$ cat src/rtl/pc_pkg.sv
// Shared definitions for the program-counter generator: FSM states,
// default vectors and the target alignment test.
package pc_pkg;

    typedef enum logic {
        RUN  = 1'b0,
        PEND = 1'b1
    } pc_state_t;

    localparam int unsigned DEFAULT_XLEN         = 32;
    localparam int unsigned DEFAULT_CNT_W        = 16;
    localparam logic [31:0] DEFAULT_RESET_VECTOR = 32'h0000_0000;
    localparam logic [31:0] DEFAULT_TRAP_VECTOR  = 32'h0000_0080;

    // Instruction fetch targets must be word aligned.
    function automatic logic is_misaligned(input logic [1:0] low_bits);
        return low_bits != 2'b00;
    endfunction

endpackage

$ cat src/rtl/pc_gen_sat_counter.sv
// Saturating up-counter: increments on inc and sticks at all-ones.
module sat_counter #(
    parameter int unsigned W = 16
) (
    input  logic         clk,
    input  logic         reset,
    input  logic         inc,
    output logic [W-1:0] count
);

    always_ff @(posedge clk) begin
        if (reset) begin
            count <= '0;
        end else if (inc && (count != '1)) begin
            count <= count + W'(1);
        end
    end

endmodule

$ cat src/rtl/pc_gen.sv
// Fetch program counter: sequential advance, trap/branch/jump redirects
// with a pending slot that holds a redirect requested while fetch is stalled.
module pc_gen
    import pc_pkg::*;
#(
    parameter int unsigned     XLEN         = DEFAULT_XLEN,
    parameter logic [XLEN-1:0] RESET_VECTOR = XLEN'(DEFAULT_RESET_VECTOR),
    parameter logic [XLEN-1:0] TRAP_VECTOR  = XLEN'(DEFAULT_TRAP_VECTOR),
    parameter int unsigned     CNT_W        = DEFAULT_CNT_W
) (
    input  logic             clk,
    input  logic             reset,
    input  logic             stall,
    input  logic             trap_valid,
    input  logic [XLEN-1:0]  trap_target,
    input  logic             branch_valid,
    input  logic [XLEN-1:0]  branch_target,
    input  logic             jump_valid,
    input  logic [XLEN-1:0]  jump_target,
    output logic [XLEN-1:0]  pc,
    output logic [XLEN-1:0]  pc_plus4,
    output logic             redirect_pending,
    output logic             misaligned,
    output logic [XLEN-1:0]  bad_addr,
    output logic [CNT_W-1:0] redirect_cnt
);

    pc_state_t       state, state_next;
    logic [XLEN-1:0] pending_target, pending_next;
    logic [XLEN-1:0] pc_next;
    logic [XLEN-1:0] bad_addr_next;
    logic            misaligned_next;
    logic            redirect_inc;

    logic            req_valid;
    logic [XLEN-1:0] req_target;
    logic [XLEN-1:0] apply_target;
    logic            apply_redirect;

    assign pc_plus4         = pc + XLEN'(4);
    assign redirect_pending = (state == PEND);

    // Branch outranks jump; the loser of a same-cycle pair is dropped.
    assign req_valid  = branch_valid | jump_valid;
    assign req_target = branch_valid ? branch_target : jump_target;

    always_comb begin
        state_next      = state;
        pending_next    = pending_target;
        pc_next         = pc;
        bad_addr_next   = bad_addr;
        misaligned_next = 1'b0;
        redirect_inc    = 1'b0;
        apply_redirect  = 1'b0;
        apply_target    = req_target;

        if (trap_valid) begin
            pc_next      = trap_target;
            pending_next = '0;
            state_next   = RUN;
            redirect_inc = 1'b1;
        end else if (req_valid) begin
            if (stall) begin
                // Newest request overwrites any older pending target.
                pending_next = req_target;
                state_next   = PEND;
            end else begin
                apply_redirect = 1'b1;
                apply_target   = req_target;
            end
        end else if (state == PEND) begin
            if (!stall) begin
                apply_redirect = 1'b1;
                apply_target   = pending_target;
            end
        end else if (!stall) begin
            pc_next = pc_plus4;
        end

        // Alignment is checked when a target is actually loaded into pc.
        if (apply_redirect) begin
            state_next   = RUN;
            redirect_inc = 1'b1;
            if (is_misaligned(apply_target[1:0])) begin
                pc_next         = TRAP_VECTOR;
                misaligned_next = 1'b1;
                bad_addr_next   = apply_target;
            end else begin
                pc_next = apply_target;
            end
        end
    end

    always_ff @(posedge clk) begin
        if (reset) begin
            state          <= RUN;
            pc             <= RESET_VECTOR;
            pending_target <= '0;
            misaligned     <= 1'b0;
            bad_addr       <= '0;
        end else begin
            state          <= state_next;
            pc             <= pc_next;
            pending_target <= pending_next;
            misaligned     <= misaligned_next;
            bad_addr       <= bad_addr_next;
        end
    end

    sat_counter #(
        .W (CNT_W)
    ) u_redirect_cnt (
        .clk   (clk),
        .reset (reset),
        .inc   (redirect_inc),
        .count (redirect_cnt)
    );

endmodule

$ cat config.mk
export PLATFORM = asap7
export DESIGN_NAME = pc_gen
export DESIGN_NICKNAME = d
export VERILOG_FILES = /design/src/rtl/pc_pkg.sv /design/src/rtl/pc_gen_sat_counter.sv /design/src/rtl/pc_gen.sv
export SDC_FILE = /design/constraint.sdc
export NUM_CORES = 1
export LEC_CHECK = 0
export CAP_MARGIN = 20
export CELL_PAD_IN_SITES_DETAIL_PLACEMENT = 1
export CELL_PAD_IN_SITES_GLOBAL_PLACEMENT = 1
export CORE_ASPECT_RATIO = 0.5
export CORE_MARGIN = 3
export CORE_UTILIZATION = 43
export CORNER = TC
export CTS_CLUSTER_DIAMETER = 40
export DETAILED_ROUTE_END_ITERATION = 16
export DONT_BUFFER_PORTS = 1
export PLACE_DENSITY = 0.74
export SKIP_CTS_REPAIR_TIMING = 1
export SLEW_MARGIN = 20
export SYNTH_ARGS = -nofsm -noshare
export SYNTH_HDL_FRONTEND = slang
export SYNTH_SLANG_ARGS = --single-unit
export TNS_END_PERCENT = 10
$ cat constraint.sdc
# times in ps, capacitances in fF
create_clock -name clk -period 330 [get_ports clk]
set_input_delay 16.5 -clock clk [delete_from_list [all_inputs] [get_ports clk]]
set_output_delay 16.5 -clock clk [all_outputs]
set_load 1 [all_outputs]
$ cat asap7_excerpts/config.mk
# Some lines of asap7/config.mk
# A value set with ?= is a default, which the design's own settings replace.
export DONT_USE_CELLS          = *x1p*_ASAP7* *xp*_ASAP7*
export DONT_USE_CELLS          += SDF* ICG*
export IO_PLACER_H             ?= M4
export IO_PLACER_V             ?= M5
export MIN_ROUTING_LAYER       ?= M2
export MIN_CLK_ROUTING_LAYER   ?= M4
export MAX_ROUTING_LAYER       ?= M7
$ cat asap7_excerpts/tech.lef
# Some lines of asap7/lef/asap7_tech_1x_201209.lef
LAYER M1
  TYPE ROUTING ;
  DIRECTION VERTICAL ;
  PITCH 0.036 ;
  WIDTH 0.018 ;
END M1
LAYER M2
  TYPE ROUTING ;
  DIRECTION HORIZONTAL ;
  WIDTH 0.018 ;
  PITCH 0.045 0.036 ;
END M2
LAYER M3
  TYPE ROUTING ;
  DIRECTION VERTICAL ;
  PITCH 0.036 ;
  WIDTH 0.018 ;
END M3
LAYER M4
  TYPE ROUTING ;
  DIRECTION HORIZONTAL ;
  PITCH 0.048 ;
  WIDTH 0.024 ;
END M4
LAYER M5
  TYPE ROUTING ;
  DIRECTION VERTICAL ;
  PITCH 0.048 ;
  WIDTH 0.024 ;
END M5
LAYER M6
  TYPE ROUTING ;
  DIRECTION HORIZONTAL ;
  PITCH 0.064 ;
  WIDTH 0.032 ;
END M6
LAYER M7
  TYPE ROUTING ;
  DIRECTION VERTICAL ;
  PITCH 0.064 ;
  WIDTH 0.032 ;
  TYPE ROUTING ;
  DIRECTION VERTICAL ;
END M7
# Some lines of asap7/lef/asap7sc7p5t_28_R_1x_220121a.lef
SITE asap7sc7p5t
  CLASS CORE ;
  SIZE 0.054 BY 0.270 ;
END asap7sc7p5t
$ cat asap7_excerpts/setRC.tcl
# Some lines of asap7/setRC.tcl
# kohm/um and fF/um, for estimates until the routed wires are extracted.
set_layer_rc -layer M2 -resistance 4.62311E-02 -capacitance 1.84542E-01
set_layer_rc -layer M3 -resistance 3.63251E-02 -capacitance 1.53955E-01
set_layer_rc -layer M4 -resistance 2.03083E-02 -capacitance 1.89434E-01
set_layer_rc -layer M5 -resistance 1.93005E-02 -capacitance 1.71593E-01
set_layer_rc -layer M6 -resistance 1.18619E-02 -capacitance 1.76146E-01
set_layer_rc -layer M7 -resistance 1.25311E-02 -capacitance 1.47030E-01
set_wire_rc -signal -resistance 3.23151E-02 -capacitance 1.73323E-01
set_wire_rc -clock -resistance 5.13971E-02 -capacitance 1.44549E-01
$ cat asap7_excerpts/cells.lib
/* Excerpt of the cell library that the flow read, with its values unchanged. Cells: for some kinds
   of gate, the type with the most total area after synthesis of the first run. Some cells of the
   worst setup path after synthesis of the first run are included. Delay tables are given for some
   arcs of that path. Further tables are examples, with their first few index points only. All files
   have the units and conditions of the first. Other cells, attributes and tables are omitted. */
/* asap7/lib/NLDM/asap7sc7p5t_AO_RVT_TT_nldm_211120.lib.gz */
library (asap7sc7p5t_AO_RVT_TT_nldm_211120) {
  delay_model : table_lookup;
  capacitive_load_unit (1,ff);
  leakage_power_unit : "1pW";
  time_unit : "1ps";
  voltage_unit : "1V";
  input_threshold_pct_fall : 50;
  input_threshold_pct_rise : 50;
  nom_temperature : 25;
  nom_voltage : 0.7;
  output_threshold_pct_fall : 50;
  output_threshold_pct_rise : 50;
  slew_lower_threshold_pct_fall : 10;
  slew_lower_threshold_pct_rise : 10;
  slew_upper_threshold_pct_fall : 90;
  slew_upper_threshold_pct_rise : 90;
  operating_conditions (PVT_0P7V_25C) {
    process : 1;
    temperature : 25;
    voltage : 0.7;
  }
  lu_table_template (delay_template_7x7_x1) {
    variable_1 : input_net_transition;
    variable_2 : total_output_net_capacitance;
  }
  power_lut_template (power_template_7x7_x1) {
    variable_1 : input_transition_time;
    variable_2 : total_output_net_capacitance;
  }
  cell (AO21x1_ASAP7_75t_R) {
    area : 0.08748;
    leakage_power () {
      value : 121.333;
    }
    pin (Y) {
      direction : output;
      function : "(A1 * A2) + (B)";
      max_capacitance : 46.08;
      timing () {
        related_pin : "A1";
        timing_sense : positive_unate;
        timing_type : combinational;
        cell_rise (delay_template_7x7_x1) {
          index_1 ("5, 10, 20, 40, 80, 160, 320");
          index_2 ("0.72, 1.44, 2.88, 5.76, 11.52, 23.04, 46.08");
          values ( \
            "16.8285, 20.1315, 26.1334, 37.6339, 60.389, 105.778, 196.485", \
            "17.9467, 21.2481, 27.2445, 38.7606, 61.5235, 106.916, 197.625", \
            "20.0007, 23.3056, 29.3142, 40.8346, 63.5969, 109.003, 199.711", \
            "23.2077, 26.5691, 32.6803, 44.2963, 67.0603, 112.454, 203.159", \
            "27.6701, 31.1322, 37.3384, 48.9916, 71.9463, 117.421, 208.067", \
            "33.8529, 37.4959, 43.7867, 55.4541, 78.312, 123.786, 214.718", \
            "41.1991, 45.2158, 51.8244, 63.7068, 86.6787, 131.555, 222.424" \
          );
        }
      }
      internal_power () {
        related_pin : "B";
        when : "(!A1 * !A2)";
        rise_power (power_template_7x7_x1) {
          index_1 ("5, 10, 20");
          index_2 ("0.72, 1.44");
          values ( \
            "0.101072, 0.105126", \
            "0.096912, 0.100737", \
            "0.092836, 0.0960597" \
          );
        }
      }
    }
    pin (A1) {
      direction : input;
      capacitance : 0.556025;
    }
    pin (A2) {
      direction : input;
      capacitance : 0.57002;
    }
    pin (B) {
      direction : input;
      capacitance : 0.570737;
    }
  }
}
/* asap7/lib/NLDM/asap7sc7p5t_INVBUF_RVT_TT_nldm_220122.lib.gz */
library (asap7sc7p5t_INVBUF_RVT_TT_nldm_211120) {
  cell (BUFx2_ASAP7_75t_R) {
    area : 0.0729;
    leakage_power () {
      value : 136.426;
    }
    pin (Y) {
      direction : output;
      function : "A";
      max_capacitance : 92.16;
    }
    pin (A) {
      direction : input;
      capacitance : 0.534279;
    }
  }
  cell (INVx1_ASAP7_75t_R) {
    area : 0.04374;
    leakage_power () {
      value : 51.1588;
    }
    pin (Y) {
      direction : output;
      function : "!A";
      max_capacitance : 46.08;
    }
    pin (A) {
      direction : input;
      capacitance : 0.619928;
    }
  }
}
/* asap7/lib/NLDM/asap7sc7p5t_SEQ_RVT_TT_nldm_220123.lib */
library (asap7sc7p5t_SEQ_RVT_TT_nldm_220123) {
  power_lut_template (passive_power_template_7x1) {
    variable_1 : input_transition_time;
  }
  cell (DFFHQNx1_ASAP7_75t_R) {
    area : 0.2916;
    leakage_power () {
      value : 229.737;
    }
    pin (QN) {
      direction : output;
      function : "IQN";
      max_capacitance : 46.08;
    }
    pin (CLK) {
      direction : input;
      capacitance : 0.474736;
      internal_power () {
        when : "(!D * !QN)";
        fall_power (passive_power_template_7x1) {
          index_1 ("5, 10");
          values ( \
            "0.573837, 0.570405" \
          );
        }
      }
    }
    pin (D) {
      direction : input;
      capacitance : 0.558822;
    }
    ff (IQN,IQNN) {
      clocked_on : "CLK";
      next_state : "!D";
    }
  }
}
/* asap7/lib/NLDM/asap7sc7p5t_SIMPLE_RVT_TT_nldm_211120.lib.gz */
library (asap7sc7p5t_SIMPLE_RVT_TT_nldm_211120) {
  lu_table_template (delay_template_7x7_x1) {
    variable_1 : input_net_transition;
    variable_2 : total_output_net_capacitance;
  }
  cell (AND2x2_ASAP7_75t_R) {
    area : 0.08748;
    leakage_power () {
      value : 149.786;
    }
    pin (Y) {
      direction : output;
      function : "(A * B)";
      max_capacitance : 92.16;
    }
    pin (A) {
      direction : input;
      capacitance : 0.483326;
    }
    pin (B) {
      direction : input;
      capacitance : 0.526322;
    }
  }
  cell (AND3x2_ASAP7_75t_R) {
    area : 0.10206;
    pin (Y) {
      direction : output;
      function : "(A * B * C)";
      max_capacitance : 92.16;
      timing () {
        related_pin : "C";
        timing_sense : positive_unate;
        timing_type : combinational;
        cell_rise (delay_template_7x7_x1) {
          index_1 ("5, 10, 20, 40, 80, 160, 320");
          index_2 ("1.44, 2.88, 5.76, 11.52, 23.04, 46.08, 92.16");
          values ( \
            "28.4728, 32.6831, 39.7317, 52.047, 75.2912, 121.055, 212.298", \
            "29.4697, 33.7003, 40.7189, 53.0477, 76.2964, 122.062, 213.306", \
            "31.2282, 35.4503, 42.4822, 54.8021, 78.0484, 123.815, 215.06", \
            "34.4081, 38.6783, 45.7225, 58.0722, 81.328, 127.091, 218.334", \
            "39.4322, 43.8043, 50.9881, 63.4838, 86.8815, 132.658, 223.892", \
            "46.8616, 51.4151, 58.7576, 71.4573, 94.9585, 140.929, 232.218", \
            "57.3163, 62.2785, 70.1061, 83.1263, 106.639, 152.69, 244.015" \
          );
        }
      }
    }
    pin (A) {
      direction : input;
      capacitance : 0.590458;
    }
    pin (B) {
      direction : input;
      capacitance : 0.550805;
    }
    pin (C) {
      direction : input;
      capacitance : 0.584114;
    }
  }
}
Word-level counts from Yosys, hierarchy flattened
Index checks and enable logic that the tools add are counted.

word-level totals
  register bits after elaboration = 114
  input port bits = 102
  output and inout port bits = 114
  word-level logic and storage cells = 40

operators by class
  add/sub/neg operators = 2
  equal/unequal tests = 4
  multiplexer cells = 18
  bitwise logic cells = 2
  reductions and logical operators = 8

operators by type and width
  cell                                           count
  two-way mux 32 bit                             11
  adder 32 x 3 -> 32 bit, second input constant  1
  adder 16 x 1 -> 16 bit, second input constant  1
  != test 16 bit, second input constant          1
  two-way mux 1 bit                              7
  != test 3 x 2 -> 1 bit, second input constant  2
  AND reduction 2 bit                            2
  OR reduction 2 bit                             2
  != test 3 x 1 -> 1 bit, second input constant  1
  AND reduction 3 bit                            1
  OR reduction 3 bit                             1
  nonzero test 2 bit                             1
  logical AND 1 bit                              1
  inverter 1 bit                                 1
  bitwise OR 1 bit                               1

Longest topological paths before layout
Gate-level depths: netlist of the first run.

  word-level depth = 8
  gate-level depth with buffers = 9

Hierarchy
Synthesis of the first run repeated with hierarchy kept, for this count alone.

second synthesis, totals
  cell total of the unflattened synthesis = 887
  area, all modules = 103.737 µm²

modules (own cells, without submodules)
  module       instances  cells each  area each (µm²)
  pc_gen       1          792         90.658
  sat_counter  1          95          13.078

Worst setup path before layout of the first run
Ideal clock, no wire load.

  kind = register to register
  start point = reg pc[2]
  end point = reg pc[21]
  setup time = 20.2 ps
  arrival time = 304.8 ps
  required time = 309.8 ps
  slack = 5.0 ps
  stages on the path, launching flop included = 8
  path buffers = 1
  cell sequence = DFFHQNx1 -> OR5x1 -> OR4x2 -> BUFx6f -> OR3x1 -> XNOR2x2 -> AO21x1 -> AND3x2

on the way
  longest elaborated chain between the ends = 6

RTL lines
  element                   RTL line       RTL
  start: declaration        pc_gen.sv:20   output logic [XLEN-1:0] pc,
  start signal: assignment  pc_gen.sv:103  pc <= pc_next;
  adder 32 x 3 -> 32 bit    pc_gen.sv:40   assign pc_plus4 = pc + XLEN'(4);
  net pc_plus4[21]          pc_gen.sv:21   output logic [XLEN-1:0] pc_plus4,
  two-way mux 32 bit        pc_gen.sv:76   end else if (!stall) begin
  two-way mux 32 bit        pc_gen.sv:71   end else if (state == PEND) begin
  two-way mux 32 bit        pc_gen.sv:62   end else if (req_valid) begin
  two-way mux 32 bit        pc_gen.sv:57   if (trap_valid) begin
  two-way mux 32 bit        pc_gen.sv:81   if (apply_redirect) begin

The timed path passes the listed nets, and every way through them passes these cells. The select of a mux whose other input is x is not followed.
A chain may end at the register's enable or synchronous reset.

Worst setup path in the final report of the first run
  start point = reg pc[2]
  end point = out pc_plus4[26]

on the way
  longest elaborated chain between the ends = 1

RTL lines
  element                 RTL line
  adder 32 x 3 -> 32 bit  pc_gen.sv:40
  end: declaration        pc_gen.sv:21

Every way passes these cells.

The excerpt's cells in the synthesized netlist of the first run
cells by type
  library cell      count  total area (µm²)
  DFFHQNx1          114    33.242
  AO21x1            149    13.035
  AND2x2            77     6.736
  INVx1             119    5.205
  BUFx2             64     4.666
  AND3x2            3      0.306
  other types (29)  342    37.689
  all cells         868    100.879

Slew, load and delay along the worst setup path after synthesis of the first run
Ideal clock, no wire load.

start of the path
  kind = register to register
  launch clock arrival = 0.0 ps

arc by arc
  library cell  timing arc  edge in and out  input slew (ps)  output load (fF)  arc delay (ps)
  DFFHQNx1      CLK->QN     rise->fall       0.0              4.12              62.5
  OR5x1         A->Y        fall->fall       42.8             1.91              52.4
  OR4x2         B->Y        fall->fall       25.0             4.53              56.4
  BUFx6f        A->Y        fall->fall       28.3             7.96              27.5
  OR3x1         B->Y        fall->fall       14.2             0.84              30.2
  XNOR2x2       B->Y        fall->rise       12.8             1.56              30.8
  AO21x1        A1->Y       rise->rise       13.3             0.58              18.0
  AND3x2        C->Y        rise->rise       10.3             0.56              26.9

end of the path
  arrival time = 304.8 ps
  required time = 309.8 ps
  slack = 5.0 ps

==> results of run 1 <==
==> kinds of logic after synthesis <==
logic type,after synthesis,synth area share
xor+xnor,22,0.03541
compound gates,273,0.2889
simple gates,271,0.2425
buf+inv,188,0.1036
flops,114,0.3295
==> tightest hold or removal path, cell delays in order <==
cell     delay [ps]
AO21x1           17
AO21x1           23
OA211x2          32
==> through the flow <==
step	std cells	setup TNS [ps]
after floorplan	868	0
after CTS	960	-701.8
after global placement	928	0
final	1103	-670.1
after global routing	1103	-870.2
after detailed placement	928	0
==> state kept, by name, summed over array words and instances (netlist names) <==
name and count:
redirect_pending 1, misaligned 1, bad_addr 32, pending_target 32, u_redirect_cnt.count 16, pc 32
==> power breakdown <==
group	internal, mW	switching [mW]
logic	0.121	0.114
clock network	0.419	0.223
registers	0.440	0.0123
==> layer usage <==
metal	routed length, um	part of all wire	vias up	track usage
M3	1556	0.45	648	0.1373
M2	1194	0.34	4853	0.1578
M5	360	0.10	4	0.06218
M4	375	0.11	210	0.04094
M1	-	-	3275	-
M7	0	0	-	0
M6	3	0.00086	0	0
==> cells in the mapped netlist (all sizes together) <==
cell type	instances
AND2	77
AND3	45
AND4	1
AO21	150
AO211	1
AO22	33
AO221	27
AO32	2
AOI21	7
AOI211	4
AOI221	1
BUF	69
DFFHQN	114
INV	119
NAND2	22
NOR2	35
NOR3	3
OA21	3
OA211	38
OAI21	7
OR2	16
OR3	50
OR4	16
OR5	6
XNOR2	21
XOR2	1
==> final timing paths <==
path         depth (start not counted)  slack [ps]                        end                 startpoint
min reg2reg                          1          59  bad_addr[11]$_SDFFE_PP0P_  bad_addr[11]$_SDFFE_PP0P_
min                                  3           1  bad_addr[17]$_SDFFE_PP0P_            jump_target[17]
max                                  6         -47               pc_plus4[26]         pc[2]$_SDFFE_PP0P_
max reg2reg                          7           7        pc[26]$_SDFFE_PP0P_         pc[2]$_SDFFE_PP0P_
==> cell type report <==
type,instances,share of cell area
Clock buffer,22,0.05266
Clock inverter,10,0.007021
Inverter,119,0.04334
Multi-Input combinational cell,567,0.4761
Sequential cell,114,0.2760
Tap cell,78,0.01888
Timing Repair Buffer,193,0.1260
==> metrics.txt, run 1 <==
DRC Markers=0; I/O Pins=216; final hold viol count=0; CTS tree=done; footprint of the multi-input gates=57.34 um^2; Synth top area share=0.3295; filler instances=1624; Pwr Density=11040 nW/um^2; H-tree depth=4; kind of critical path=flip-flop to output pin; number of antenna diodes=0; nets=1114; Crit Path Max Fanout=5; clock tree buffer depth=2; syn_nets=970; Setup violations, final=21; Final Worst Setup Slack=-47.00 ps; Clock Skew=8.046 ps; GPL Wtd Cong=0.5569; Vias=8990; Final Util=0.5296; worst-skew pair later-pin latency=80 ps; Pwr Total=1.330 mW; first-pass GRT wire length=4563 um; Synth cell types=35; Global Route Usage Sum=0.08011; cts bufs inserted=17; Hold Crit Class=input pin to flip-flop; Leakage=108.9 nW; Post-Syn Instances=868; worst path bufs/invs=2; fin crit share=1.142; Reg area=33.24 um^2; Critical Path Start Type=flip-flop; die area=465.6 um^2; clock slew at reported path FFs=12 ps; WL final=3491 um; slowest CP cell=OR5x1; CP arrival=361 ps; most area-consuming cells after synthesis=DFFHQNx1 (33%), AO21x1 (13%), AND2x2 (6.7%); Tightest Pin Transition=147.1 ps; Iteration-0 DRC Markers=318; fmax=2.653 GHz; cell area after synthesis=100.9 um^2; core area=227.4 um^2; die width=27.66 um; crit path cell chain=OR5x1 > OR4x2 > BUFx3 > OR4x1 > XNOR2x2 > BUFx3; delay-heaviest family, CP=simple AND/OR/NAND/NOR gates; outcome=complete, but fails checks; post-route ant nets=0; VDD IR max=8037 uV; vias per cell=8.150; most common cell after layout, fill and taps aside=AO21x1; Place WS=8.134 ps; Design Area, Final=120.4 um^2; Initial Util=0.4435; DRT Pass-1 Iters=4; share of layout cells above drive strength 1=0.3776; slew margin rel.=0.5402; Overflow after GRT=0; violated checks=setup timing; Area growth syn-to-layout=19.40%; critical path endpoint category=output pin; commonest non-fill, non-tap cells in the layout=AO21x1 (149), BUFx2 (138), INVx1 (118); CTS Sinks=114; flops & latches, synth=114; Fin Hold WS=1.415 ps; largest net degree at the start of global routing=66; worst endpoint required time=314 ps; Row Count=39; vias in the first global route=7428; Detailed Place HPWL=2523 um; max-slew violations=0; Slowest Stage Delay on Critical Path=58 ps; Die Y=16.83 um; Seq/Total Area, Yosys=0.3295; dpl cell area=102.6 um^2; max-cap violations=0; post-synth top area cell=DFFHQNx1; most frequent cell on the critical path=BUFx3; YS warnings=1; Post-Syn Area per Cell=0.1162 um^2; # port buffers=0; Final min period=377.0 ps; RSZ-0062 raised after global routing=yes; WL/cell=3.165 um; Clock Tree Root=BUFx8
Power figures use the tool's default switching activity.
==> run 2, diff against run 1 <==
--- a/config.mk
+++ b/config.mk
@@ -9,13 +9,13 @@
 export CELL_PAD_IN_SITES_DETAIL_PLACEMENT = 1
 export CELL_PAD_IN_SITES_GLOBAL_PLACEMENT = 1
 export CORE_ASPECT_RATIO = 0.5
-export CORE_MARGIN = 3
-export CORE_UTILIZATION = 43
+export CORE_MARGIN = 1.5
+export CORE_UTILIZATION = 52
 export CORNER = TC
 export CTS_CLUSTER_DIAMETER = 40
 export DETAILED_ROUTE_END_ITERATION = 16
 export DONT_BUFFER_PORTS = 1
-export PLACE_DENSITY = 0.74
+export PLACE_DENSITY = 0.84
 export SKIP_CTS_REPAIR_TIMING = 1
 export SLEW_MARGIN = 20
 export SYNTH_ARGS = -nofsm -noshare
==> constraint.sdc (replaced) <==
# times in ps, capacitances in fF
create_clock -name clk -period 465 [get_ports clk]
set_input_delay 46.5 -clock clk [delete_from_list [all_inputs] [get_ports clk]]
set_output_delay 46.5 -clock clk [all_outputs]
set_load 1 [all_outputs]
==> run 2 against run 1 <==
Compared with the run above: largest cell class unchanged; critical path depth is 1 lower; via count down 9.3%; combinational power fell by 45%; the run now ends clean.
==> metrics.txt, run 2 (synthesized netlist as in run 1, its figures left out) <==
outcome=finished clean; worst path bufs/invs=0 (-2); WL/cell=3.056 um (-3.4%); first-pass GRT wire length=4085 um (-10%); crit path cell chain=OR5x1 > OR4x2 > OR3x2 > OR3x1 > XNOR2x1; final hold viol count=0 (unchanged); H-tree depth=4 (unchanged); Tightest Pin Transition=207.7 ps (+60.53 ps); Clock Tree Root=BUFx4; Reg area=33.24 um^2 (unchanged); Iteration-0 DRC Markers=209 (-34%); vias in the first global route=7188 (-3.2%); Critical Path Start Type=flip-flop; switching power=224.2 uW (-36%); Hold Crit Class=input pin to flip-flop; max-cap violations=0 (unchanged); worst-skew pair later-pin latency=84 ps (+4 ps); hold_sp=trap_target[7]; Initial Util=0.5280 (+0.08448); critical path endpoint category=output pin; RR Startpoint=redirect_pending$_SDFFE_PP0P_; Detailed Place HPWL=2117 um (-16%); Final min period=452.2 ps; largest net degree at the start of global routing=66 (unchanged); VDD IR max=2730 uV (-66%); WL M4=397 um (+5.9%); Hold Path Depth=3 (unchanged); M2 Wirelength=1091 um (-8.6%); Die Y=12.85 um (-24%); worst endpoint required time=419 ps (+105 ps); Logic pwr share=0.156 (-0.021); die width=22.70 um (-18%); Setup violations, final=0 (-100%); delay-heaviest family, CP=simple AND/OR/NAND/NOR gates; Sequential Power Share=0.391 (+0.051); top flop regs=bad_addr x32, pc x32, pending_target x32; DRC Markers=0 (unchanged); clock power share=0.453 (-0.030); Leakage=90.93 nW (-16%); DRT Pass-1 Iters=4 (unchanged); clock tree buffer depth=2 (unchanged); commonest non-fill, non-tap cells in the layout=AO21x1 (149), INVx1 (118), DFFHQNx1 (114); cts bufs inserted=17 (unchanged); Area growth syn-to-layout=5.695%; Reg2Reg Depth=7 (unchanged); Global Route Usage Sum=0.1130 (+0.03287); fmax=2.211 GHz; slew margin rel.=0.3510 (-0.1892); CP arrival=406 ps (+45 ps); CTS tree=done; Fin Hold WS=1.816 ps (+0.4002 ps); Clock Skew=5.798 ps (-2.248 ps); RSZ-0062 raised after global routing=no; footprint of the multi-input gates=57.18 um^2 (-0.28%); number of antenna diodes=0 (unchanged); filler instances=1423 (-12%); post-route ant nets=0 (unchanged); WL final=2873 um (-18%); reg2reg end=pc[26]$_SDFFE_PP0P_; Overflow after GRT=0 (unchanged); share of layout cells above drive strength 1=0.2661 (-0.1114); Crit Path Max Fanout=13 (+8); max-slew violations=0 (unchanged); Vias=8155 (-9.3%); hold endpoint=pc[7]$_SDFFE_PP0P_; Pwr Density=7738 nW/um^2 (-30%); Row Count=36 (-7.7%); die area=291.6 um^2 (-37%); Internal Power=600.8 uW (-39%); slowest CP cell=DFFHQNx1; # port buffers=0 (unchanged); core area=191.1 um^2 (-16%); vias per cell=8.676 (+6.4%); wire length on M3=1147 um (-26%); clock slew at reported path FFs=17 ps (+5 ps); CTS Sinks=114 (unchanged); TNS Setup=0 ps (+670.1 ps); sw frac=0.2718 (+0.008784); fin crit share=0.9725; GPL Wtd Cong=0.6040 (+8.5%); worst reg-to-reg setup slack=100 ps (+94 ps); most common cell after layout, fill and taps aside=AO21x1; nets=957 (-14%); kind of critical path=flip-flop to output pin; I/O Pins=216 (unchanged); Slowest Stage Delay on Critical Path=72 ps (+15 ps)
==> run 2: worst max-delay path by stage <==
| stage | from | endpoint | slack, ps | cells past startpoint |
|---|---|---|---|---|
| after floorplan | pc[2]$_SDFFE_PP0P_ | pc[21]$_SDFFE_PP0P_ | 140 | 7 |
| after CTS | pc[2]$_SDFFE_PP0P_ | pc_plus4[31] | 5 | 5 |
| after detailed placement | pc[2]$_SDFFE_PP0P_ | pc_plus4[31] | 96 | 5 |
| final | pc[2]$_SDFFE_PP0P_ | pc_plus4[31] | 13 | 5 |
| after global placement | pc[2]$_SDFFE_PP0P_ | pc_plus4[31] | 99 | 5 |
| after global routing | pc[2]$_SDFFE_PP0P_ | pc_plus4[31] | 4 | 5 |
==> run 2: layer usage <==
layer  global-route usage  vias up  part of all wire
M5                0.05511        4             0.082
M6                      0        0                 0
M3                 0.1903      615              0.40
M4                0.06776      207              0.14
M2                 0.2483     4374              0.38
M1                      -     2955                 -
M7                      0        -                 0
==> run 2: stage by stage <==
| stage | utilization | power [mW] | setup WS [ps] | cells | instance area (um^2) |
|---|---|---|---|---|---|
| finish | 0.5581 | 0.8251 | 12.80 | 940 | 106.6 |
| global route | 0.5581 | 0.8434 | 3.539 | 940 | 106.6 |
| detailed placement | 0.5153 | 0.4550 | 96.25 | 879 | 98.44 |
| CTS | 0.5466 | 0.8209 | 4.936 | 911 | 104.4 |
| global placement | 0.5153 | 0.4530 | 98.54 | 879 | 98.44 |
| floorplan | - | 0.4461 | 140.0 | 868 | 100.9 |
==> run 2: worst reg2reg max path, stage delays in order, from the launching register on <==
cell      delay [ps]
DFFHQNx1          60
OR5x1             84
BUFx3             65
NOR2x1            33
AO21x1            28
AO221x1           36
AO21x1            19
AND3x1            24
==> run 2: power groups by stage <==
stage	Clock, mW	Combinational, mW	Sequential, mW
global placement	0	0.122	0.331
CTS	0.374	0.124	0.322
finish	0.374	0.129	0.322
detailed placement	0	0.124	0.331
global route	0.385	0.136	0.323
floorplan	0	0.117	0.329
==> run 2: final cells by class <==
class,count,share of cell area
multi-input combinational,566,0.5363
sequential,114,0.3118
inverter,119,0.04895
clock buffer,22,0.04471
timing repair buffer,37,0.02721
tap,72,0.01969
clock inverter,10,0.01135
==> run 3, diff against run 2 <==
--- a/config.mk
+++ b/config.mk
@@ -15,7 +15,7 @@
 export CTS_CLUSTER_DIAMETER = 40
 export DETAILED_ROUTE_END_ITERATION = 16
 export DONT_BUFFER_PORTS = 1
-export PLACE_DENSITY = 0.84
+export PLACE_DENSITY_LB_ADDON = 0.1
 export SKIP_CTS_REPAIR_TIMING = 1
 export SLEW_MARGIN = 20
 export SYNTH_ARGS = -nofsm -noshare
==> run 3 against run 2 <==
Compared with the run above: clock-buffer cell count unchanged; cell area is 1.4% higher; via count is 1.7% higher; largest cell class unchanged; clock skew is essentially flat.
==> metrics.txt, run 3 (synthesized netlist as in run 1, its figures left out) <==
Reg area=33.26 um^2 (about the same); filler instances=1403 (-1.4%); clock slew at reported path FFs=15 ps (about the same); Hold Crit Class=input pin to flip-flop; Slowest Stage Delay on Critical Path=75 ps (+2 ps); Vias=8297 (+1.7%); Row Count=36 (unchanged); nets=974 (+1.8%); Final Util=0.5660 (+0.007936); RR Startpoint=redirect_pending$_SDFFE_PP0P_; Critical Path Start Type=flip-flop; slowest CP cell=DFFHQNx2; Overflow after GRT=0 (unchanged); vias per cell=8.670 (about the same); Place WS=78.65 ps (-17.60 ps); vias in the first global route=7151 (-0.51%); worst-skew pair later-pin latency=84 ps (about the same); outcome=finished clean; Iteration-0 DRC Markers=190 (-9.1%); Clock Skew=5.770 ps (-0.02788 ps); GPL Wtd Cong=0.5776 (-4.4%); DRC Markers=0 (unchanged); Hold Path Depth=3 (unchanged); max-slew violations=0 (unchanged); footprint of the multi-input gates=57.18 um^2 (unchanged); max-cap violations=0 (unchanged); CTS Sinks=114 (unchanged); WL final=2913 um (+1.4%); Area growth syn-to-layout=7.198%; # port buffers=0 (unchanged); H-tree depth=4 (unchanged); commonest non-fill, non-tap cells in the layout=AO21x1 (149), INVx1 (118), DFFHQNx1 (113); share of layout cells above drive strength 1=0.2814 (+0.01523); Detailed Place HPWL=2122 um (+0.22%); CP arrival=406 ps (about the same); fin crit share=0.9737 (+0.001212); Setup violations, final=0 (unchanged); Reg2Reg Depth=7 (unchanged); kind of critical path=flip-flop to output pin; Worst Setup EP=pc_plus4[31]; cts bufs inserted=17 (unchanged); most common cell after layout, fill and taps aside=AO21x1; clock tree buffer depth=2 (unchanged); I/O Pins=216 (unchanged); core area=191.1 um^2 (unchanged); die width=22.70 um (unchanged); Fin Hold WS=2.594 ps (+0.7788 ps); top flop regs=bad_addr x32, pc x32, pending_target x32; critical path endpoint category=output pin; slew margin rel.=0.3532 (+0.002220); reg2reg end=pc[15]$_SDFFE_PP0P_; Cells after DPL=880 (+0.11%); Pwr Total=838.2 uW (+1.6%); Global Route Usage Sum=0.1142 (+0.001244); fmax=2.209 GHz (-0.12%); worst reg-to-reg setup slack=78 ps (-22 ps); Crit Path Max Fanout=12 (-1); Die Y=12.85 um (unchanged); CTS tree=done; DRT Pass-1 Iters=4 (unchanged); post-route ant nets=0 (unchanged); Tightest Pin Transition=207.0 ps (-0.7105 ps); RSZ-0062 raised after global routing=no; Clock Tree Root=BUFx4; die area=291.6 um^2 (unchanged); Critical Path Source=pc[2]$_SDFFE_PP0P_; number of antenna diodes=0 (unchanged); Leakage=93.01 nW (+2.3%); crit path cell chain=OR5x1 > OR4x2 > OR3x2 > OR3x1 > XNOR2x1; WL/cell=3.044 um (-0.41%); Cell Count, Final, Fillers Out=957 (+1.8%); VDD IR max=2816 uV (+3.2%); worst endpoint required time=419 ps (about the same); first-pass GRT wire length=4108 um (+0.56%); final hold viol count=0 (unchanged); Final min period=452.8 ps (+0.5635 ps); Pwr Density=7751 nW/um^2 (+0.17%); largest net degree at the start of global routing=66 (unchanged); Final Worst Setup Slack=12.24 ps (-0.5635 ps); Initial Util=0.5280 (unchanged)
-- run 3: cell type report --
type | count | share of cell area
clock buffer | 22 | 0.04625
clock inverter | 10 | 0.01092
inverter | 119 | 0.04827
multi-input combinational | 566 | 0.5288
sequential | 114 | 0.3075
tap | 72 | 0.01941
timing repair buffer | 54 | 0.03883
-- run 3: how the worst min path moves through the flow --
stage | from | endpoint | slack [ps]
3_5_place_dp | reset | bad_addr[0]$_SDFFE_PP0P_ | 45
4_1_cts | reset | bad_addr[0]$_SDFFE_PP0P_ | -47
6_report | trap_target[6] | pc[6]$_SDFFE_PP0P_ | 3
3_3_place_gp | reset | bad_addr[1]$_SDFFE_PP0P_ | 44
5_1_grt | trap_target[6] | pc[6]$_SDFFE_PP0P_ | -0.6
2_1_floorplan | bad_addr[15]$_SDFFE_PP0P_ | bad_addr[15]$_SDFFE_PP0P_ | 56
-- run 3: where the power goes --
part           internal, mW  leakage (nW)  switching (mW)
clock                 0.239          8.81           0.145
combinational        0.0645          58.7          0.0670
sequential            0.311          25.5          0.0118
total                 0.614          93.0           0.224
-- run 3: metrics by stage --
step	setup TNS [ps]	instance area, um^2
2_1_floorplan	0	100.9
3_3_place_gp	0	98.53
3_5_place_dp	0	98.53
4_1_cts	-1.707	104.7
5_1_grt	0	108.1
6_report	0	108.1
-- run 3: per-layer routing --
layer / GRT usage / vias to the layer above / wire length [um]
M1: - / 2991 / -
M4: 0.05431 / 209 / 360
M3: 0.1816 / 598 / 1137
M6: 0 / 2 / 0
M7: 0 / - / 0
M2: 0.2763 / 4493 / 1190
M5: 0.05638 / 4 / 224
-- run 3: critical path: cells and delay by family, from the launching register on --
kind	cells	cell delay [ps]
and+or+nand+nor	4	210
DFF	1	75
xor gates and xnor gates	1	32
